This design was run with a modified .lib file in place of the original IHP SG13G2 PDK's. Gate delays, capacitances and power were changed (see the excerpt below), so these are not the results of the original IHP SG13G2. The PDK's .lef, .gds and wire RC files are unchanged.

`src/rtl/clk_div_multi_if.sv`:
```
// clk_div_multi_if: control/status bundle for the multi-channel clock divider.
// master drives enable, divisor writes and align; slave returns clocks, ticks, pending.
interface clk_div_multi_if #(
    parameter int NUM_CH = 4,
    parameter int DIV_W  = 16,
    parameter int CH_W   = (NUM_CH > 1) ? $clog2(NUM_CH) : 1
);
    logic              en;
    logic              wr_en;
    logic [CH_W-1:0]   wr_ch;
    logic [DIV_W-1:0]  wr_div;
    logic              align;
    logic [NUM_CH-1:0] clk_out;
    logic [NUM_CH-1:0] tick;
    logic [NUM_CH-1:0] pending;

    modport master (
        output en, wr_en, wr_ch, wr_div, align,
        input  clk_out, tick, pending
    );

    modport slave (
        input  en, wr_en, wr_ch, wr_div, align,
        output clk_out, tick, pending
    );
endinterface

```
`src/rtl/clk_div_multi.sv`:
```
// clk_div_multi: NUM_CH independent 50%-duty programmable clock dividers.
// Each channel toggles clk_out every D cycles (D = half period) and pulses tick
// on the toggle. New divisors are staged in pend_div and swapped in only at a
// terminal edge, so a running output never sees a short or stretched half period.
// Optional macro SYNC_ALIGN_EN: align pulse restarts every channel in phase.

module clk_div_ch #(
    parameter int DIV_W       = 16,
    parameter int DEFAULT_DIV = 1250
) (
    input  logic             clk,
    input  logic             reset,
    input  logic             en,
    input  logic             wr,
    input  logic [DIV_W-1:0] wr_div,
    input  logic             align,
    output logic             clk_out,
    output logic             tick,
    output logic             pending
);
    logic [DIV_W-1:0] count;
    logic [DIV_W-1:0] active_div;
    logic [DIV_W-1:0] pend_div;
    logic             halted;
    logic             term;

    assign halted = (active_div == '0);
    assign term   = !halted && (count == active_div - DIV_W'(1));

    // Count/toggle/apply; a write in the same cycle is captured last so it always
    // survives, even over an apply that would otherwise clear pending.
    always_ff @(posedge clk) begin
        if (reset) begin
            count      <= '0;
            active_div <= DIV_W'(DEFAULT_DIV);
            pend_div   <= '0;
            pending    <= 1'b0;
            clk_out    <= 1'b0;
            tick       <= 1'b0;
        end else begin
            tick <= 1'b0;
            if (align) begin
                count   <= '0;
                clk_out <= 1'b0;
                if (pending) begin
                    active_div <= pend_div;
                    pending    <= 1'b0;
                end
            end else if (halted) begin
                // Idle low; a staged divisor restarts the channel from a clean phase.
                count   <= '0;
                clk_out <= 1'b0;
                if (en && pending) begin
                    active_div <= pend_div;
                    pending    <= 1'b0;
                end
            end else if (en) begin
                if (term) begin
                    count   <= '0;
                    clk_out <= ~clk_out;
                    tick    <= 1'b1;
                    if (pending) begin
                        active_div <= pend_div;
                        pending    <= 1'b0;
                    end
                end else begin
                    count <= count + DIV_W'(1);
                end
            end
            if (wr) begin
                pend_div <= wr_div;
                pending  <= 1'b1;
            end
        end
    end
endmodule

module clk_div_multi #(
    parameter int NUM_CH      = 4,
    parameter int DIV_W       = 16,
    parameter int DEFAULT_DIV = 1250,
    parameter int CH_W        = (NUM_CH > 1) ? $clog2(NUM_CH) : 1
) (
    input  logic           clk,
    input  logic           reset,
    clk_div_multi_if.slave bus
);
    logic [NUM_CH-1:0] clk_out_v;
    logic [NUM_CH-1:0] tick_v;
    logic [NUM_CH-1:0] pending_v;
    logic              align_w;

`ifdef SYNC_ALIGN_EN
    assign align_w = bus.align;
`else
    logic unused_align;
    assign unused_align = bus.align;
    assign align_w      = 1'b0;
`endif

    // Out-of-range channel indices match no lane, so such writes fall away.
    for (genvar i = 0; i < NUM_CH; i++) begin : g_ch
        clk_div_ch #(
            .DIV_W       (DIV_W),
            .DEFAULT_DIV (DEFAULT_DIV)
        ) u_ch (
            .clk     (clk),
            .reset   (reset),
            .en      (bus.en),
            .wr      (bus.wr_en && (bus.wr_ch == CH_W'(i))),
            .wr_div  (bus.wr_div),
            .align   (align_w),
            .clk_out (clk_out_v[i]),
            .tick    (tick_v[i]),
            .pending (pending_v[i])
        );
    end

    assign bus.clk_out = clk_out_v;
    assign bus.tick    = tick_v;
    assign bus.pending = pending_v;
endmodule
```
`src/flat_wrapper.sv`:
```
// flat-port wrapper written by rule: the top's interface ports become plain ports
module clk_div_multi_flat 
#(
    parameter int NUM_CH      = 4,
    parameter int DIV_W       = 16,
    parameter int DEFAULT_DIV = 1250,
    parameter int CH_W        = (NUM_CH > 1) ? $clog2(NUM_CH) : 1
)
  (clk, reset, bus_en, bus_wr_en, bus_wr_ch, bus_wr_div, bus_align, bus_clk_out, bus_tick, bus_pending);
  clk_div_multi_if #(.NUM_CH(NUM_CH), .DIV_W(DIV_W), .CH_W(CH_W)) bus_i ();
  input  logic clk;
  input  logic reset;
  input wire logic [$bits(bus_i.en)-1:0] bus_en;
  input wire logic [$bits(bus_i.wr_en)-1:0] bus_wr_en;
  input wire logic [$bits(bus_i.wr_ch)-1:0] bus_wr_ch;
  input wire logic [$bits(bus_i.wr_div)-1:0] bus_wr_div;
  input wire logic [$bits(bus_i.align)-1:0] bus_align;
  output wire logic [$bits(bus_i.clk_out)-1:0] bus_clk_out;
  output wire logic [$bits(bus_i.tick)-1:0] bus_tick;
  output wire logic [$bits(bus_i.pending)-1:0] bus_pending;
  assign bus_i.en = bus_en;
  assign bus_i.wr_en = bus_wr_en;
  assign bus_i.wr_ch = bus_wr_ch;
  assign bus_i.wr_div = bus_wr_div;
  assign bus_i.align = bus_align;
  assign bus_clk_out = bus_i.clk_out;
  assign bus_tick = bus_i.tick;
  assign bus_pending = bus_i.pending;
  clk_div_multi #(.NUM_CH(NUM_CH), .DIV_W(DIV_W), .DEFAULT_DIV(DEFAULT_DIV), .CH_W(CH_W)) u_core (.clk(clk), .reset(reset), .bus(bus_i));
endmodule
```
`config.mk`:
```
export PLATFORM = ihp-sg13g2
export DESIGN_NAME = clk_div_multi_flat
export DESIGN_NICKNAME = d
export VERILOG_FILES = /design/src/rtl/clk_div_multi_if.sv /design/src/rtl/clk_div_multi.sv /design/src/flat_wrapper.sv
export SDC_FILE = /design/constraint.sdc
export NUM_CORES = 1
export LEC_CHECK = 0
export BUFFER_PORTS_ARGS = -buffer_cell sg13g2_buf_2
export CAP_MARGIN = 20
export CORE_MARGIN = 20
export CORE_UTILIZATION = 35
export CTS_BUF_LIST = sg13g2_buf_8
export DETAILED_ROUTE_END_ITERATION = 8
export LIB_FILES = /design/modified/sg13g2_stdcell_typ_1p20V_25C.lib
export PLACE_DENSITY = 0.62
export SLEW_MARGIN = 20
export SYNTH_ARGS = -nofsm -noshare
export SYNTH_HDL_FRONTEND = slang
export SYNTH_SLANG_ARGS = --single-unit
```
`constraint.sdc`:
```
create_clock -name clk -period 1.55 [get_ports clk]
set_input_delay 0.31 -clock clk [delete_from_list [all_inputs] [get_ports clk]]
set_output_delay 0.31 -clock clk [all_outputs]
set_load 0.01 [all_outputs]
```
`ihp-sg13g2_excerpts/config.mk`:
```
# From ihp-sg13g2/config.mk (excerpt)
# A value set with ?= is a default, which the design's own settings replace.
export DONT_USE_CELLS += \
sg13g2_lgcp_1 \
sg13g2_sighold \
sg13g2_slgcp_1 \
sg13g2_dfrbp_2
export CORE_MARGIN ?= 17.5
export PLACE_DENSITY ?= 0.65
export MIN_ROUTING_LAYER    ?= Metal2
export MAX_ROUTING_LAYER    ?= Metal5
```
`ihp-sg13g2_excerpts/tech.lef`:
```
# From ihp-sg13g2/lef/sg13g2_tech.lef (excerpt)
LAYER Metal1
  TYPE ROUTING ;
  DIRECTION HORIZONTAL ;
  PITCH 0.42 ;
  WIDTH 0.16 ;
END Metal1
LAYER Metal2
  TYPE ROUTING ;
  DIRECTION VERTICAL ;
  PITCH 0.48 ;
  WIDTH 0.20 ;
END Metal2
LAYER Metal3
  TYPE ROUTING ;
  DIRECTION HORIZONTAL ;
  PITCH 0.42 ;
  WIDTH 0.20 ;
END Metal3
LAYER Metal4
  TYPE ROUTING ;
  DIRECTION VERTICAL ;
  PITCH 0.48 ;
  WIDTH 0.20 ;
END Metal4
LAYER Metal5
  TYPE ROUTING ;
  DIRECTION HORIZONTAL ;
  PITCH 0.42 ;
  WIDTH 0.20 ;
END Metal5
# From ihp-sg13g2/lef/sg13g2_stdcell.lef (excerpt)
SITE CoreSite
  CLASS CORE ;
  SIZE 0.48 BY 3.78 ;
END CoreSite
```
`ihp-sg13g2_excerpts/setRC.tcl`:
```
# From ihp-sg13g2/setRC.tcl (excerpt)
# Resistance in kohm and capacitance in pF, per um of wire. Final timing uses extracted values instead.
set_layer_rc -layer Metal2 -resistance 2.53519E-03 -capacitance 1.69121E-04
set_layer_rc -layer Metal3 -resistance 1.54329E-03 -capacitance 1.82832E-04
set_layer_rc -layer Metal4 -resistance 6.31424E-04 -capacitance 1.66454E-04
set_layer_rc -layer Metal5 -resistance 6.84051E-04 -capacitance 8.57431E-05
set_wire_rc -signal -resistance 2.07259E-03 -capacitance 1.73072E-04
set_wire_rc -clock -resistance 2.48603E-03 -capacitance 1.44812E-04
```
`ihp-sg13g2_excerpts/modified/cells.lib`:
```
/* modified .lib (not the original values) */
/* Excerpt of the modified library that the flow read. Cells: for some kinds of gate, the type with
   the most total area after synthesis of run 1. Some cells of the worst setup path after synthesis
   of run 1 are included. Some of that path's arcs have their delay table, with only the index
   points near the path's slews and loads. Where several tables fit an arc's edges, the slowest sets
   its delay; tables that set no delay on this path are left out. The other tables are samples, cut
   to their first index points. Other cells, attributes and tables are omitted. */
/* /design/modified/sg13g2_stdcell_typ_1p20V_25C.lib (modified) */
library (sg13g2_stdcell_typ_1p20V_25C) {
  delay_model : table_lookup;
  capacitive_load_unit (1,pf);
  leakage_power_unit : "1pW";
  time_unit : "1ns";
  voltage_unit : "1V";
  nom_voltage : 1.2;
  power_lut_template (POWER_7x7ds1) {
    variable_1 : input_transition_time;
    variable_2 : total_output_net_capacitance;
  }
  lu_table_template (TIMING_DELAY_7x7ds1) {
    variable_1 : input_net_transition;
    variable_2 : total_output_net_capacitance;
  }
  power_lut_template (passive_POWER_7x1ds1) {
    variable_1 : input_transition_time;
  }
  cell (sg13g2_a21oi_1) {
    area : 9.072;
    cell_leakage_power : 122.49;
    pin (Y) {
      direction : "output";
      function : "!((A1*A2)+B1)";
      max_capacitance : 0.3;
      timing () {
        related_pin : "A1";
        timing_sense : negative_unate;
        timing_type : combinational;
        cell_rise (TIMING_DELAY_7x7ds1) {
          index_1 ("0.0186, 0.0966, 0.174");
          index_2 ("0.001, 0.0234");
          values ( \
            "0.0450338, 0.171555", \
            "0.0697419, 0.202716", \
            "0.0832671, 0.228914" \
          );
        }
      }
    }
    pin (A1) {
      direction : "input";
      capacitance : 0.00268239;
    }
    pin (A2) {
      direction : "input";
      capacitance : 0.00271405;
    }
    pin (B1) {
      direction : "input";
      capacitance : 0.00256168;
    }
  }
  cell (sg13g2_and2_1) {
    area : 9.072;
    cell_leakage_power : 262.835;
    pin (X) {
      direction : "output";
      function : "(A*B)";
      max_capacitance : 0.3;
      timing () {
        related_pin : "A";
        timing_sense : positive_unate;
        timing_type : combinational;
        cell_rise (TIMING_DELAY_7x7ds1) {
          index_1 ("0.0186, 0.0966");
          index_2 ("0.001, 0.0234");
          values ( \
            "0.0616567, 0.125626", \
            "0.0915931, 0.156468" \
          );
        }
      }
    }
    pin (A) {
      direction : "input";
      capacitance : 0.0019832;
    }
    pin (B) {
      direction : "input";
      capacitance : 0.00197817;
    }
  }
  cell (sg13g2_buf_1) {
    area : 7.2576;
    cell_leakage_power : 202.983;
    pin (X) {
      direction : "output";
      function : "A";
      max_capacitance : 0.3;
    }
    pin (A) {
      direction : "input";
      capacitance : 0.00233129;
    }
  }
  cell (sg13g2_buf_8) {
    area : 23.5872;
    pin (X) {
      direction : "output";
      function : "A";
      max_capacitance : 2.4;
      timing () {
        related_pin : "A";
        timing_sense : positive_unate;
        timing_type : combinational;
        cell_rise (TIMING_DELAY_7x7ds1) {
          index_1 ("0.0966, 0.174");
          index_2 ("0.001, 0.1872");
          values ( \
            "0.0833739, 0.149249", \
            "0.105266, 0.172888" \
          );
        }
      }
    }
    pin (A) {
      direction : "input";
      capacitance : 0.00882275;
    }
  }
  cell (sg13g2_dfrbpq_1) {
    area : 48.9888;
    cell_leakage_power : 643.25;
    pin (Q) {
      direction : "output";
      function : "IQ";
      max_capacitance : 0.3;
      timing () {
        related_pin : "CLK";
        timing_sense : non_unate;
        timing_type : rising_edge;
        cell_fall (TIMING_DELAY_7x7ds1) {
          index_1 ("0.0186, 0.0966");
          index_2 ("0.001, 0.0234");
          values ( \
            "0.163542, 0.221665", \
            "0.203408, 0.261664" \
          );
        }
      }
    }
    pin (CLK) {
      direction : "input";
      capacitance : 0.00246502;
      internal_power () {
        rise_power (passive_POWER_7x1ds1) {
          index_1 ("0.0186, 0.0966, 0.174");
          values ( \
            "0.0111573, 0.0107671, 0.0107938" \
          );
        }
      }
    }
    pin (D) {
      direction : "input";
      capacitance : 0.00126346;
    }
    pin (RESET_B) {
      direction : "input";
      capacitance : 0.00452713;
    }
    ff (IQ,IQN) {
      clear : "RESET_B'";
      clocked_on : "CLK";
      next_state : "D";
    }
  }
  cell (sg13g2_inv_1) {
    area : 5.4432;
    cell_leakage_power : 70.5636;
    pin (Y) {
      direction : "output";
      function : "!(A)";
      max_capacitance : 0.3;
      timing () {
        related_pin : "A";
        timing_sense : negative_unate;
        timing_type : combinational;
        cell_rise (TIMING_DELAY_7x7ds1) {
          index_1 ("0.0186, 0.0966, 0.174");
          index_2 ("0.001, 0.0234");
          values ( \
            "0.0213873, 0.0882928", \
            "0.0414267, 0.132474", \
            "0.0514377, 0.167471" \
          );
        }
      }
    }
    pin (A) {
      direction : "input";
      capacitance : 0.00243733;
    }
  }
  cell (sg13g2_mux2_1) {
    area : 18.144;
    cell_leakage_power : 229.095;
    pin (X) {
      direction : "output";
      function : "(!S*A0)+(S*A1)";
      max_capacitance : 0.3;
      timing () {
        related_pin : "S";
        timing_sense : negative_unate;
        timing_type : combinational;
        when : "(A0 * !A1)";
        cell_fall (TIMING_DELAY_7x7ds1) {
          index_1 ("0.0186, 0.0966, 0.174, 0.3294");
          index_2 ("0.001, 0.0234");
          values ( \
            "0.103955, 0.153513", \
            "0.128994, 0.178498", \
            "0.14495, 0.194365", \
            "0.167836, 0.217322" \
          );
        }
      }
      internal_power () {
        related_pin : "S";
        rise_power (POWER_7x7ds1) {
          index_1 ("0.0186, 0.0966");
          index_2 ("0.001, 0.0234, 0.039");
          values ( \
            "0.0122536, 0.0127674, 0.0128046", \
            "0.0121303, 0.0126181, 0.0126969" \
          );
        }
      }
    }
    pin (A0) {
      direction : "input";
      capacitance : 0.00222444;
    }
    pin (A1) {
      direction : "input";
      capacitance : 0.00230769;
    }
    pin (S) {
      direction : "input";
      capacitance : 0.00404025;
    }
  }
  cell (sg13g2_nand2_1) {
    area : 7.2576;
    cell_leakage_power : 90.1826;
    pin (Y) {
      direction : "output";
      function : "!(A*B)";
      max_capacitance : 0.3;
      timing () {
        related_pin : "A";
        timing_sense : negative_unate;
        timing_type : combinational;
        cell_rise (TIMING_DELAY_7x7ds1) {
          index_1 ("0.0186, 0.0966");
          index_2 ("0.001, 0.0234");
          values ( \
            "0.0190831, 0.0729627", \
            "0.0367127, 0.108791" \
          );
        }
      }
      internal_power () {
        related_pin : "B";
        rise_power (POWER_7x7ds1) {
          index_1 ("0.0186, 0.0966, 0.174");
          index_2 ("0.001, 0.0234, 0.039");
          values ( \
            "0.0017647, 0.00189817, 0.00187584", \
            "0.00162669, 0.00177502, 0.00177972", \
            "0.00173194, 0.00171923, 0.0017528" \
          );
        }
      }
    }
    pin (A) {
      direction : "input";
      capacitance : 0.00256848;
    }
    pin (B) {
      direction : "input";
      capacitance : 0.00265053;
    }
  }
  cell (sg13g2_nor2_1) {
    area : 7.2576;
    cell_leakage_power : 147.604;
    pin (Y) {
      direction : "output";
      function : "!(A+B)";
      max_capacitance : 0.3;
    }
    pin (A) {
      direction : "input";
      capacitance : 0.00234132;
    }
    pin (B) {
      direction : "input";
      capacitance : 0.00224768;
    }
  }
  cell (sg13g2_nor4_1) {
    area : 10.8864;
    pin (Y) {
      direction : "output";
      function : "!(A+B+C+D)";
      max_capacitance : 0.3;
      timing () {
        related_pin : "D";
        timing_sense : negative_unate;
        timing_type : combinational;
        cell_rise (TIMING_DELAY_7x7ds1) {
          index_1 ("0.0186, 0.0966");
          index_2 ("0.001, 0.0234, 0.039");
          values ( \
            "0.052749, 0.252106, 0.387828", \
            "0.0708479, 0.270958, 0.407315" \
          );
        }
      }
    }
    pin (A) {
      direction : "input";
      capacitance : 0.0022998;
    }
    pin (B) {
      direction : "input";
      capacitance : 0.00231231;
    }
    pin (C) {
      direction : "input";
      capacitance : 0.00228869;
    }
    pin (D) {
      direction : "input";
      capacitance : 0.00218109;
    }
  }
  cell (sg13g2_o21ai_1) {
    area : 9.072;
    cell_leakage_power : 119.042;
    pin (Y) {
      direction : "output";
      function : "!((A1+A2)*B1)";
      max_capacitance : 0.3;
      timing () {
        related_pin : "B1";
        timing_sense : negative_unate;
        timing_type : combinational;
        when : "(!A1 * A2)";
        cell_rise (TIMING_DELAY_7x7ds1) {
          index_1 ("0.0186, 0.0966");
          index_2 ("0.001, 0.0234");
          values ( \
            "0.0262113, 0.103863", \
            "0.049992, 0.147256" \
          );
        }
      }
    }
    pin (A1) {
      direction : "input";
      capacitance : 0.00330412;
    }
    pin (A2) {
      direction : "input";
      capacitance : 0.00327379;
    }
    pin (B1) {
      direction : "input";
      capacitance : 0.00314544;
    }
  }
  cell (sg13g2_or2_1) {
    area : 9.072;
    cell_leakage_power : 163.151;
    pin (X) {
      direction : "output";
      function : "(A+B)";
      max_capacitance : 0.3;
    }
    pin (A) {
      direction : "input";
      capacitance : 0.00229594;
    }
    pin (B) {
      direction : "input";
      capacitance : 0.00213632;
    }
  }
  cell (sg13g2_or4_1) {
    area : 14.5152;
    pin (X) {
      direction : "output";
      function : "(A+B+C+D)";
      max_capacitance : 0.3;
      timing () {
        related_pin : "A";
        timing_sense : positive_unate;
        timing_type : combinational;
        cell_fall (TIMING_DELAY_7x7ds1) {
          index_1 ("0.0186, 0.0966");
          index_2 ("0.001, 0.0234");
          values ( \
            "0.191915, 0.281491", \
            "0.218885, 0.30844" \
          );
        }
      }
    }
    pin (A) {
      direction : "input";
      capacitance : 0.0024067;
    }
    pin (B) {
      direction : "input";
      capacitance : 0.00232235;
    }
    pin (C) {
      direction : "input";
      capacitance : 0.00229188;
    }
    pin (D) {
      direction : "input";
      capacitance : 0.00221553;
    }
  }
  cell (sg13g2_tiehi) {
    area : 7.2576;
    cell_leakage_power : 69.6793;
    pin (L_HI) {
      direction : "output";
      function : "1";
    }
  }
  cell (sg13g2_xnor2_1) {
    area : 14.5152;
    cell_leakage_power : 194.767;
    pin (Y) {
      direction : "output";
      function : "!(A^B)";
      max_capacitance : 0.3;
      timing () {
        related_pin : "A";
        timing_sense : non_unate;
        timing_type : combinational;
        cell_rise (TIMING_DELAY_7x7ds1) {
          index_1 ("0.0186, 0.0966, 0.174");
          index_2 ("0.001, 0.0234, 0.039");
          values ( \
            "0.0451488, 0.154724, 0.229368", \
            "0.0680084, 0.181424, 0.25637", \
            "0.0822092, 0.204485, 0.280078" \
          );
        }
      }
    }
    pin (A) {
      direction : "input";
      capacitance : 0.00449743;
    }
    pin (B) {
      direction : "input";
      capacitance : 0.00407065;
    }
  }
}
```
(results with the modified .lib)
Cells and area after synthesis of run 1, for the excerpt's cell types
Cells by type: dfrbpq_1 (count 204, area 9993.7 um2); nand2_1 (count 181, area 1313.6 um2); mux2_1 (count 61, area 1106.8 um2); xnor2_1 (count 60, area 870.9 um2); a21oi_1 (count 89, area 807.4 um2); nor2_1 (count 108, area 783.8 um2); buf_1 (count 70, area 508.0 um2); and2_1 (count 37, area 335.7 um2); o21ai_1 (count 32, area 290.3 um2); or2_1 (count 25, area 226.8 um2); nor4_1 (count 20, area 217.7 um2); or4_1 (count 12, area 174.2 um2); inv_1 (count 29, area 157.9 um2); buf_8 (count 5, area 117.9 um2); tiehi (count 1, area 7.3 um2); types not in the excerpt (26) (count 327, area 3790.2 um2); all cells (count 1261, area 20702.2 um2).

Worst setup path after synthesis of run 1, arc by arc
Ideal clock, no wire load.

Path kind: reg2reg. Clock arrival at the launching flip-flop: 0.0000 ns.

Arcs: dfrbpq_1 (pins CLK -> Q, edge in and out rise -> fall, slew at the input 0.0000 ns, fanout 5, load capacitance 0.0118 pF, cell delay 0.1821 ns, output arrival 0.1821 ns); or4_1 (pins A -> X, edge in and out fall -> fall, slew at the input 0.0482 ns, fanout 1, load capacitance 0.0036 pF, cell delay 0.2128 ns, output arrival 0.3949 ns); buf_4 (pins A -> X, edge in and out fall -> fall, slew at the input 0.0455 ns, fanout 5, load capacitance 0.0154 pF, cell delay 0.0760 ns, output arrival 0.4709 ns); nor4_1 (pins D -> Y, edge in and out fall -> rise, slew at the input 0.0247 ns, fanout 1, load capacitance 0.0041 pF, cell delay 0.0816 ns, output arrival 0.5525 ns); mux2_1 (pins S -> X, edge in and out rise -> fall, slew at the input 0.0981 ns, fanout 1, load capacitance 0.0022 pF, cell delay 0.1320 ns, output arrival 0.6845 ns); or4_1 (pins C -> X, edge in and out fall -> fall, slew at the input 0.0251 ns, fanout 2, load capacitance 0.0044 pF, cell delay 0.1870 ns, output arrival 0.8715 ns); or2_1 (pins B -> X, edge in and out fall -> fall, slew at the input 0.0480 ns, fanout 2, load capacitance 0.0047 pF, cell delay 0.1120 ns, output arrival 0.9835 ns); or4_1 (pins A -> X, edge in and out fall -> fall, slew at the input 0.0343 ns, fanout 1, load capacitance 0.0031 pF, cell delay 0.2056 ns, output arrival 1.1891 ns); o21ai_1 (pins B1 -> Y, edge in and out fall -> rise, slew at the input 0.0436 ns, fanout 2, load capacitance 0.0130 pF, cell delay 0.0790 ns, output arrival 1.2681 ns); buf_8 (pins A -> X, edge in and out rise -> rise, slew at the input 0.1654 ns, fanout 10, load capacitance 0.0408 pF, cell delay 0.1172 ns, output arrival 1.3853 ns); mux2_1 (pins S -> X, edge in and out rise -> fall, slew at the input 0.0355 ns, fanout 1, load capacitance 0.0013 pF, cell delay 0.1100 ns, output arrival 1.4953 ns).

Arrival time: 1.4953 ns. Required time: 1.4240 ns. Path slack: -0.0713 ns.

(results with the modified .lib)
==> flow_metrics.env, run 1 <==
export IMPL_internal_power_mw=9.26
export IMPL_p_leak_nw=2670
export IMPL_period_share_pct=110
export IMPL_synth_seq_area_share_pct=48.3
export IMPL_arrival_ns=1.82
export IMPL_cts_root_buf="buf_8"
export IMPL_min_path_cells=2
export IMPL_fin_tns_setup_ns=-4.15
export IMPL_synthToLayoutAreaGrowth_pct=19.4
export IMPL_ant_nets=0
export IMPL_timing_hold_ws_ns=0.206
export IMPL_place_area_um2=22900
export IMPL_switching_power_mw=1.53
export IMPL_holdCritStartpoint="reset"
export IMPL_slew_headroom_pct=90.4
export IMPL_whs_endpoint="u_core.g_ch[0].u_ch.pend_div[13]$_SDFFE_PP0P_"
export IMPL_first_pass_iters=4
export IMPL_layout_commonest_cell="tiehi"
export IMPL_die_w_um=283
export IMPL_ctsHtreeMaxLevel=2
export IMPL_critPathCaptureType="flop"
export IMPL_required_ns=1.67
export IMPL_cts_path_max_buffers=3
export IMPL_timing_fmax_ghz=0.588
export IMPL_grt_pass1_vias=9062
export IMPL_reg2reg_slack_ns=-0.15
export IMPL_start_util_pct=35.8
export IMPL_dieArea_um2=80200
export IMPL_crit_type="reg -> reg"
export IMPL_grt_ovfl_total=0
export IMPL_failed_checks="negative setup slack"
export IMPL_hold_buffers=0
export IMPL_worst_slew_pin_transition_ns=0.242
export IMPL_powerDensity_nw_per_um2=437
export IMPL_fin_crit_ns=1.70
export IMPL_nets=1671
export IMPL_r2r_end="u_core.g_ch[3].u_ch.active_div[0]$_SDFFE_PP0P_"
export IMPL_grt_pass1_wl_um=57400
export IMPL_comb_power_share_pct=3.6
export IMPL_hold_viol_final=0
export IMPL_cts_tree="done"
export IMPL_r2r_cells=10
export IMPL_clock_latency_ns=0.24
export IMPL_register_area_um2=10000
export IMPL_final_cell_mix="tiehi, dfrbpq_1, nand2_1, buf_1, a21oi_1"
export IMPL_final_cell_area_um2=24700
export IMPL_crit_path_start_kind="flop"
export IMPL_rows=63
export IMPL_dpl_hpwl_um=27800
export IMPL_place_congestion=0.472
export IMPL_num_antenna_cells=0
export IMPL_drt_iter0_drc=452
export IMPL_crit_fanout=8
export IMPL_finClkSkew_ns=0.00698
export IMPL_clkPwrFrac_pct=29.2
export IMPL_netlist_instances=1261
export IMPL_vias_per_cell=5.45
export IMPL_drive_above_1_share_pct=13.9
export IMPL_outcome="complete, but fails checks"
export IMPL_track_usage_pct=5.85
export IMPL_ys_flop_type="dfrbpq_1"
export IMPL_setup_viol=57
export IMPL_drc_errors=0
export IMPL_yosysUniqueCellTypes=41
export IMPL_antenna_found_initial=0
export IMPL_drv_fanout=0
export IMPL_drv_slew=0
export IMPL_ys_ff_latch=204
export IMPL_die_y_um=283
export IMPL_ir_drop_uv=9030
export IMPL_port_buffers=33
export IMPL_via_count=8991
export IMPL_netlist_area_um2=20700
export IMPL_fin_ws_ns=-0.149
export IMPL_maxCapViolCount=0
export IMPL_seqPwrFrac_pct=67.2
export IMPL_cts_sinks=204
export IMPL_clkTransAtPathRegs_ns=0.03
export IMPL_rr_startpoint="u_core.g_ch[3].u_ch.active_div[1]$_SDFFE_PP1P_"
export IMPL_wl_per_cell_um=22.2
export IMPL_p_sw_share_pct=14.2
export IMPL_io_pins=35
export IMPL_multi_input_area_um2=9990
export IMPL_fillCellCount=3543
export IMPL_tapCellCount=0
export IMPL_grt_max_degree=9
export IMPL_hold_class="in -> reg"
export IMPL_avgSynthCellArea_um2=16.4
export IMPL_coreArea_um2=57800
export IMPL_drt_total_wl_um=36600
export IMPL_cts_buffers=31
export IMPL_rsz0062_at_grt="yes"
export IMPL_synth_warnings=1
-- registers in the layout (all words and copies together) (netlist names) --
signal / count
u_core.g_ch.u_ch.clk_out: 4
u_core.g_ch.u_ch.tick: 4
u_core.g_ch.u_ch.pend_div: 64
u_core.g_ch.u_ch.active_div: 64
u_core.g_ch.u_ch.pending: 4
u_core.g_ch.u_ch.count: 64
-- how the worst max path moves through the flow --
stage,from,end,cells past startpoint
floorplan,u_core.g_ch[3].u_ch.active_div[1]$_SDFFE_PP1P_,u_core.g_ch[3].u_ch.active_div[1]$_SDFFE_PP1P_,11
global placement,u_core.g_ch[3].u_ch.active_div[3]$_SDFFE_PP0P_,u_core.g_ch[3].u_ch.active_div[0]$_SDFFE_PP0P_,9
detailed placement,u_core.g_ch[3].u_ch.active_div[3]$_SDFFE_PP0P_,u_core.g_ch[3].u_ch.active_div[0]$_SDFFE_PP0P_,10
CTS,u_core.g_ch[3].u_ch.active_div[1]$_SDFFE_PP1P_,u_core.g_ch[3].u_ch.active_div[0]$_SDFFE_PP0P_,10
global route,u_core.g_ch[3].u_ch.active_div[1]$_SDFFE_PP1P_,u_core.g_ch[3].u_ch.active_div[0]$_SDFFE_PP0P_,10
finish,u_core.g_ch[3].u_ch.active_div[1]$_SDFFE_PP1P_,u_core.g_ch[3].u_ch.active_div[0]$_SDFFE_PP0P_,10
-- kinds of logic after synthesis --
kind of cell              after synthesis  share of synthesized area [%]
muxes                                  62                           5.44
and+or+nand+nor                       612                           26.4
AOI/OAI and AO/OA                     144                           6.81
other                                   1                         0.0351
DFF                                   204                           48.3
xor gates and xnor gates              107                           7.50
buffers and inverters                 131                           5.51
-- per-stage QoR --
stage	worst slack (ns)	power, mW	utilization [%]	instances
finish	-0.149	10.8	42.8	1649
global route	-0.247	11.1	42.8	1649
CTS	-0.103	10.8	41.4	1615
detailed placement	-0.103	7.67	39.5	1566
global placement	-0.0916	7.66	39.5	1566
floorplan	-0.0128	7.53	-	1464
-- Yosys cell counts, drive strengths merged, types with 16 or more instances --
cell | count | area, um2
a21oi | 90 | 822
and2 | 37 | 336
and4 | 18 | 263
buf | 99 | 940
dfrbpq | 204 | 9990
inv | 29 | 158
mux2 | 62 | 1130
nand2 | 182 | 1320
nand2b | 16 | 145
nand3 | 40 | 363
nand4 | 22 | 240
nor2 | 109 | 795
nor2b | 59 | 535
nor3 | 35 | 339
nor4 | 25 | 327
o21ai | 32 | 290
or2 | 29 | 270
xnor2 | 60 | 871
xor2 | 47 | 682
-- area by class of cell --
class | instances | share of cell area [%]
Timing Repair Buffer | 253 | 9.31
Clock buffer | 33 | 3.15
Clock inverter | 1 | 0.0440
Multi-Input combinational cell | 925 | 40.4
Sequential cell | 204 | 40.5
Tie cell | 204 | 5.99
Inverter | 29 | 0.638
-- critical path, stage by stage, from the launching register on --
cell      delay (ns)
dfrbpq_2        0.19
or4_1           0.27
nor4_2          0.14
buf_2           0.13
a21oi_1         0.06
nand3b_1        0.14
o21ai_1         0.18
or4_1           0.15
o21ai_1         0.11
buf_8           0.11
mux2_2          0.10
-- metal layers --
metal / share of wire [%] / up-vias / GRT usage (%) / wire length, um
Metal4: 1.4 / 2 / 0.0107 / 513
Metal2: 58 / 3914 / 15.2 / 21100
Metal5: 0.0027 / - / 0 / 1
Metal3: 41 / 114 / 8.86 / 15000
Metal1: - / 4961 / - / -
-- power by group through the flow --
stage               sequential, mW  clock (mW)  combinational, mW
finish                        7.26        3.15              0.389
global route                  7.26        3.40              0.440
CTS                           7.26        3.22              0.356
detailed placement            7.32           0              0.346
global placement              7.32           0              0.340
floorplan                     7.30           0              0.232
-- repair_timing --
action                                  in CTS  in global routing
endpoints found under the setup margin      93                133
hold endpoints to repair                     0                  0
pin swaps                                   42                 78
resized for setup                           33                103
setup buffers                               15                 39
No activity file was read; power rests on OpenSTA's default activity.
==> run 2: changes to the inputs <==
--- a/config.mk
+++ b/config.mk
@@ -5,6 +5,7 @@
 export SDC_FILE = /design/constraint.sdc
 export NUM_CORES = 1
 export LEC_CHECK = 0
+export ABC_AREA = 1
 export BUFFER_PORTS_ARGS = -buffer_cell sg13g2_buf_2
 export CAP_MARGIN = 20
 export CORE_MARGIN = 20
(results with the modified .lib)
==> run 2 against run 1 <==
The flow still finishes with violations (negative setup slack). Final cell count rose by 12%. Worst hold slack improved by 0.047 ns. Critical path depth rose by 5. Core utilization fell by 0.20 points. Wire length fell by 3.9%. Die area is 1.6% higher. Non-clock buffer count decreased by 65. Area after synthesis grew 1.8%. Combinational power rose by 7.2%. First-iteration DRC count shrank 38%. Critical path type unchanged. Largest power group unchanged.
==> flow_metrics.env, run 2 <==
export IMPL_drt_iter0_drc=280
export IMPL_grt_metal3_usage_pct=9.09
export IMPL_postLayoutCoreUtil_pct=42.6
export IMPL_holdCritStartpoint="bus_wr_div[15]"
export IMPL_powerDensity_nw_per_um2=431
export IMPL_antenna_found_initial=0
export IMPL_r2r_cells=15
export IMPL_cts_tree="done"
export IMPL_failed_checks="negative setup slack"
export IMPL_hold_viol_final=0
export IMPL_busiest_layer="Metal2"
export IMPL_die_y_um=285
export IMPL_vias_per_cell=5.04
export IMPL_cp_common_cell="nand3_1"
export IMPL_min_path_cells=3
export IMPL_reg_top3="u_core.g_ch.u_ch.active_div (64), u_core.g_ch.u_ch.count (64), u_core.g_ch.u_ch.pend_div (64)"
export IMPL_worst_slew_pin_transition_ns=0.252
export IMPL_drt_total_wl_um=35200
export IMPL_fin_ws_ns=-0.0341
export IMPL_slew_headroom_pct=89.9
export IMPL_layout_commonest_cell="nor2_1"
export IMPL_ys_flop_type="dfrbpq_1"
export IMPL_finClkSkew_ns=0.0100
export IMPL_grt_max_degree=9
export IMPL_via_count=9275
export IMPL_synth_area_leaders="dfrbpq_1, nor2_1, nor3_1"
export IMPL_cp_cell_sequence="nor2_2 -> nand3_1 -> nor3_2 -> nand3_1 -> nor4_2 -> nand3_1 -> nor4_2 -> buf_1 -> nand3_1 -> nor2b_2 -> nor2_2 -> buf_2 -> inv_4 -> nand2_2 -> nand2_2"
export IMPL_start_util_pct=35.5
export IMPL_coreArea_um2=59300
export IMPL_clock_latency_ns=0.24
export IMPL_drive_above_1_share_pct=19.8
export IMPL_netlist_area_um2=21100
export IMPL_yosysMostFrequentCell="nor2_1"
export IMPL_required_ns=1.67
export IMPL_ant_nets=0
export IMPL_first_pass_iters=4
export IMPL_drv_slew=0
export IMPL_track_usage_pct=5.55
export IMPL_synth_seq_area_share_pct=47.4
export IMPL_critPathCaptureType="flop"
export IMPL_avgSynthCellArea_um2=14.2
export IMPL_ctsHtreeMaxLevel=2
export IMPL_grt_use_metal2_pct=13.6
export IMPL_slowest_stage="dfrbpq_1"
export IMPL_netlist_instances=1485
export IMPL_period_share_pct=102
export IMPL_whs_endpoint="u_core.g_ch[2].u_ch.pend_div[15]$_SDFFE_PP0P_"
export IMPL_cts_buffers=31
export IMPL_num_antenna_cells=0
export IMPL_timing_hold_ws_ns=0.253
export IMPL_drv_fanout=0
export IMPL_nets=1861
export IMPL_clkTransAtPathRegs_ns=0.03
export IMPL_cts_path_max_buffers=3
export IMPL_max_stage_delay_ns=0.19
export IMPL_rsz0062_at_grt="yes"
export IMPL_dieArea_um2=81500
export IMPL_grt_use_metal4_pct=0
export IMPL_crit_fanout=5
export IMPL_grt_ovfl_total=0
export IMPL_r2r_end="u_core.g_ch[0].u_ch.active_div[6]$_SDFFE_PP1P_"
export IMPL_ys_ff_latch=204
export IMPL_cts_sinks=204
export IMPL_fin_crit_ns=1.58
export IMPL_yosys_top_cells_count="nor2_1, nor3_1, dfrbpq_1"
export IMPL_synth_warnings=1
export IMPL_tapCellCount=0
export IMPL_maxCapViolCount=0
export IMPL_dpl_hpwl_um=26500
export IMPL_crit_type="reg -> reg"
export IMPL_final_cell_mix="nor2_1, tiehi, dfrbpq_1, nor3_1, inv_1"
export IMPL_wl_per_cell_um=19.1
export IMPL_die_w_um=285
export IMPL_ir_drop_uv=7680
export IMPL_rows=64
export IMPL_synthToLayoutAreaGrowth_pct=19.7
export IMPL_crit_path_start_kind="flop"
export IMPL_arrival_ns=1.70
export IMPL_cts_root_buf="buf_8"
export IMPL_yosysUniqueCellTypes=28
export IMPL_hold_class="in -> reg"
export IMPL_yosysTopAreaCell="dfrbpq_1"
export IMPL_place_congestion=0.472
export IMPL_grt_pass1_wl_um=55500
export IMPL_p_leak_nw=2750
export IMPL_timing_fmax_ghz=0.631
export IMPL_io_pins=35
export IMPL_outcome="complete, but fails checks"
export IMPL_drc_errors=0
export IMPL_setup_viol=16
export IMPL_port_buffers=33
export IMPL_grt_pass1_vias=9368
export IMPL_rr_startpoint="u_core.g_ch[0].u_ch.active_div[1]$_SDFFE_PP1P_"
export IMPL_reg2reg_slack_ns=-0.03
export IMPL_synth_top_area_share_pct=47.4
==> run 2: repair_timing <==
item / 4_1_cts / 5_1_grt
hold buffers: 0 / 0
pin swaps: 10 / 42
resized for setup: 10 / 173
endpoints found under the setup margin: 31 / 125
setup buffers: 13 / 30
hold endpoints to repair: 0 / 0
==> run 2: stage by stage <==
stage               TNS, ns  area [um2]  power (mW)  cells  worst slack [ns]
floorplan                 0       22600        7.59   1688             0.121
finish               -0.188       25200        10.9   1839           -0.0341
global route         -14.11       25200        11.2   1839            -0.177
global placement          0       23200        7.73   1766           0.00245
CTS                       0       24100        10.9   1812          0.000816
detailed placement   -0.313       23200        7.74   1766           -0.0435
==> run 2: per-layer routing <==
metal	wire, um	up-vias
Metal5	67	-
Metal4	433	10
Metal3	14800	83
Metal2	19900	3813
Metal1	-	5369
==> run 2: worst max-delay path, delay by kind of cell, from the launching register on <==
| family | cells | cell delay [ns] |
|---|---|---|
| buffers and inverters | 3 | 0.24 |
| flip-flops | 1 | 0.19 |
| AND/OR/NAND/NOR | 12 | 1.05 |
==> run 2: how the worst max path moves through the flow <==
stage	cells after the start	slack [ns]	endpoint	start
final	15	-0.03	u_core.g_ch[0].u_ch.active_div[6]$_SDFFE_PP1P_	u_core.g_ch[0].u_ch.active_div[1]$_SDFFE_PP1P_
after global routing	17	-0.18	u_core.g_ch[1].u_ch.active_div[0]$_SDFFE_PP0P_	u_core.g_ch[1].u_ch.active_div[1]$_SDFFE_PP1P_
after CTS	17	0.0008	u_core.g_ch[1].u_ch.active_div[15]$_SDFFE_PP0P_	u_core.g_ch[1].u_ch.active_div[0]$_SDFFE_PP0P_
after detailed placement	16	-0.04	u_core.g_ch[2].u_ch.active_div[15]$_SDFFE_PP0P_	u_core.g_ch[2].u_ch.active_div[0]$_SDFFE_PP0P_
after global placement	16	0.002	u_core.g_ch[2].u_ch.active_div[15]$_SDFFE_PP0P_	u_core.g_ch[2].u_ch.active_div[0]$_SDFFE_PP0P_
after floorplan	20	0.12	u_core.g_ch[0].u_ch.active_div[13]$_SDFFE_PP0P_	u_core.g_ch[0].u_ch.active_div[0]$_SDFFE_PP0P_
==> run 2: area by class of cell <==
| type | count | area, um2 |
|---|---|---|
| Multi-Input combinational cell | 1064 | 10300 |
| Timing Repair Buffer | 188 | 1830 |
| Tie cell | 204 | 1480 |
| Clock buffer | 33 | 778 |
| Inverter | 145 | 809 |
| Sequential cell | 204 | 10000 |
| Fill cell | 3738 | 34100 |
| Clock inverter | 1 | 10.9 |
==> run 2: cell families (layout without fill, tap and decap cells) <==
group	after synthesis	count (layout)	share of synthesized area, %
other cells	1	204	0.0344
buf+inv	216	367	7.04
xor+xnor	63	63	4.34
flops	204	204	47.4
simple gates	987	987	40.6
compound gates	14	14	0.602
==> run 2: power breakdown <==
| group | internal, mW | total, mW | switching, mW |
|---|---|---|---|
| sequential | 7.25 | 7.29 | 0.0367 |
| combinational | 0.159 | 0.417 | 0.257 |
| clock | 1.89 | 3.18 | 1.29 |
| total | 9.30 | 10.9 | 1.58 |
==> run 3: changes to the inputs <==
==> constraint.sdc (replaced) <==
create_clock -name clk -period 1.55 [get_ports clk]
set_input_delay 0.0775 -clock clk [delete_from_list [all_inputs] [get_ports clk]]
set_output_delay 0.0775 -clock clk [all_outputs]
set_load 0.01 [all_outputs]
(results with the modified .lib)
==> run 3 against run 2 <==
The flow still finishes with violations (negative setup slack). Clock skew down 0.0019 ns. Register-to-register slack worse by 0.03 ns. Core utilization up 0.11 points. Sequential share of layout area down 0.098 points. Count of clock-buffer cells in the layout unchanged. Power about the same.
==> flow_metrics.env, run 3 (same netlist as run 2, synthesis figures left out) <==
export IMPL_num_antenna_cells=0
export IMPL_rows=64
export IMPL_crit_type="reg -> reg"
export IMPL_grt_max_degree=9
export IMPL_fin_tns_setup_ns=-1.21
export IMPL_die_y_um=285
export IMPL_via_count=9407
export IMPL_grt_metal3_usage_pct=9.16
export IMPL_internal_power_mw=9.30
export IMPL_layout_cells_non_filler=1839
export IMPL_cts_buffers=31
export IMPL_grt_use_metal2_pct=13.5
export IMPL_cts_tree="done"
export IMPL_place_congestion=0.470
export IMPL_switching_power_mw=1.59
export IMPL_busiest_layer="Metal2"
export IMPL_ant_nets=0
export IMPL_arrival_ns=1.74
export IMPL_comb_power_share_pct=3.8
export IMPL_worst_slew_pin_transition_ns=0.281
export IMPL_seqPwrFrac_pct=66.9
export IMPL_outcome="complete, but fails checks"
export IMPL_ir_drop_uv=11900
export IMPL_drive_above_1_share_pct=21.0
export IMPL_r2r_end="u_core.g_ch[1].u_ch.count[14]$_SDFFE_PP0P_"
export IMPL_timing_fmax_ghz=0.619
export IMPL_start_util_pct=35.5
export IMPL_port_buffers=33
export IMPL_rsz0062_at_grt="yes"
export IMPL_grt_use_metal4_pct=0
export IMPL_synthToLayoutAreaGrowth_pct=20.1
export IMPL_required_ns=1.67
export IMPL_reg2reg_slack_ns=-0.06
export IMPL_wl_metal4_um=525
export IMPL_drv_fanout=0
export IMPL_hold_buffers=0
export IMPL_cts_path_max_buffers=3
export IMPL_r2r_cells=17
export IMPL_critPathCaptureType="flop"
export IMPL_failed_checks="negative setup slack"
export IMPL_drt_iter0_drc=281
export IMPL_clkTransAtPathRegs_ns=0.03
export IMPL_ctsHtreeMaxLevel=2
export IMPL_dieArea_um2=81500
export IMPL_grt_ovfl_total=0
export IMPL_multi_input_area_um2=10500
export IMPL_layout_commonest_cell="nor2_1"
export IMPL_maxCapViolCount=0
export IMPL_cts_sinks=204
export IMPL_p_leak_nw=2750
export IMPL_vias_per_cell=5.12
export IMPL_crit_path_start_kind="flop"
export IMPL_wl_per_cell_um=19.5
export IMPL_register_area_um2=10000
export IMPL_die_w_um=285
export IMPL_place_ws_ns=-0.0186
export IMPL_antenna_found_initial=0
export IMPL_wl_metal2_um=20200
export IMPL_tapCellCount=0
export IMPL_clock_latency_ns=0.24
export IMPL_grt_pass1_wl_um=55700
export IMPL_p_sw_share_pct=14.6
export IMPL_clkPwrFrac_pct=29.3
export IMPL_grt_pass1_vias=9500
export IMPL_drt_total_wl_um=35800
export IMPL_cp_cell_sequence="nor2_2 -> nand3_1 -> nor4_2 -> nand3_1 -> nor3_2 -> nand3_1 -> buf_1 -> nor3_2 -> nor3_2 -> nor2_2 -> buf_1 -> nand4_1 -> nor2_1 -> nand2_2 -> nand2_2 -> buf_1 -> nor3_1"
export IMPL_hold_class="in -> reg"
export IMPL_reg_top3="u_core.g_ch.u_ch.active_div (64), u_core.g_ch.u_ch.count (64), u_core.g_ch.u_ch.pend_div (64)"
export IMPL_dp_cells=1767
export IMPL_dpl_hpwl_um=27000
export IMPL_postLayoutCoreUtil_pct=42.7
export IMPL_timing_hold_ws_ns=0.0206
export IMPL_first_pass_iters=6
export IMPL_finClkSkew_ns=0.00813
export IMPL_cts_root_buf="buf_8"
export IMPL_p_total_mw=10.9
export IMPL_setup_viol=40
export IMPL_drv_slew=0
export IMPL_final_cell_area_um2=25300
export IMPL_fillCellCount=3738
export IMPL_drc_errors=0
export IMPL_fin_ws_ns=-0.0647
export IMPL_whs_endpoint="u_core.g_ch[3].u_ch.pend_div[10]$_SDFFE_PP0P_"
export IMPL_final_cell_mix="nor2_1, tiehi, dfrbpq_1, nor3_1, inv_1"
export IMPL_powerDensity_nw_per_um2=430
export IMPL_min_path_cells=3
export IMPL_coreArea_um2=59300
export IMPL_holdCritStartpoint="bus_wr_div[10]"
export IMPL_dr_wl_metal3_um=15100
export IMPL_rr_startpoint="u_core.g_ch[1].u_ch.active_div[1]$_SDFFE_PP1P_"
export IMPL_fin_crit_ns=1.61
export IMPL_slew_headroom_pct=88.8
export IMPL_max_stage_delay_ns=0.19
export IMPL_slowest_stage="dfrbpq_1"
export IMPL_place_area_um2=23200
export IMPL_io_pins=35
export IMPL_nets=1861
export IMPL_crit_fanout=5
export IMPL_hold_viol_final=0
export IMPL_track_usage_pct=5.55
export IMPL_period_share_pct=104
-- run 3: changes by cell type in the layout (fill, tap and decap cells not counted), moves of 3 or more --
cell,change
nand2_1,-5
nand2_2,+5
nor3_2,+12
nor2b_2,-3
nor2_2,+10
nor2b_1,+3
nor3_1,-12
buf_1,+4
nor2_1,-10
-- run 3: worst max-delay path by stage --
stage	startpoint	to	slack, ns	cells past startpoint
2_1_floorplan	u_core.g_ch[0].u_ch.active_div[0]$_SDFFE_PP0P_	u_core.g_ch[0].u_ch.active_div[13]$_SDFFE_PP0P_	0.12	20
3_3_place_gp	u_core.g_ch[2].u_ch.active_div[0]$_SDFFE_PP0P_	u_core.g_ch[2].u_ch.active_div[15]$_SDFFE_PP0P_	0.01	16
3_5_place_dp	u_core.g_ch[0].u_ch.active_div[0]$_SDFFE_PP0P_	u_core.g_ch[0].u_ch.active_div[2]$_SDFFE_PP0P_	-0.02	19
4_1_cts	u_core.g_ch[0].u_ch.active_div[0]$_SDFFE_PP0P_	u_core.g_ch[0].u_ch.active_div[11]$_SDFFE_PP0P_	-0.02	18
5_1_grt	u_core.g_ch[1].u_ch.active_div[1]$_SDFFE_PP1P_	u_core.g_ch[1].u_ch.count[15]$_SDFFE_PP0P_	-0.22	17
6_report	u_core.g_ch[1].u_ch.active_div[1]$_SDFFE_PP1P_	u_core.g_ch[1].u_ch.count[14]$_SDFFE_PP0P_	-0.06	17
-- run 3: worst max-delay path: cells and delay by family (launching register included) --
kind,cells,cell delay (ns)
simple gates,14,1.07
buf+inv,3,0.25
flops,1,0.19
-- run 3: routing by layer --
metal,vias up,part of all wire (%)
Metal5,-,0
Metal4,0,1.5
Metal3,65,42
Metal2,3974,56
Metal1,5368,-
-- run 3: cell type report --
type                            instances  share of cell area (%)
Multi-Input combinational cell       1064                    41.3
Sequential cell                       204                    39.5
Timing Repair Buffer                  188                    6.96
Tie cell                              204                    5.85
Inverter                              145                    3.23
Clock buffer                           33                    3.07
Clock inverter                          1                  0.0430
-- run 3: repair_timing --
item                       CTS  global route
setup buffers                4            45
setup endpoints to repair   27           130
resized for setup            8           196
pin swaps                    2            32
-- run 3: power by group through the flow --
| stage | combinational [mW] | sequential (mW) | clock [mW] |
|---|---|---|---|
| detailed placement | 0.387 | 7.35 | 0 |
| global route | 0.475 | 7.29 | 3.44 |
| CTS | 0.389 | 7.29 | 3.26 |
| global placement | 0.381 | 7.35 | 0 |
| finish | 0.414 | 7.29 | 3.19 |
| floorplan | 0.251 | 7.34 | 0 |
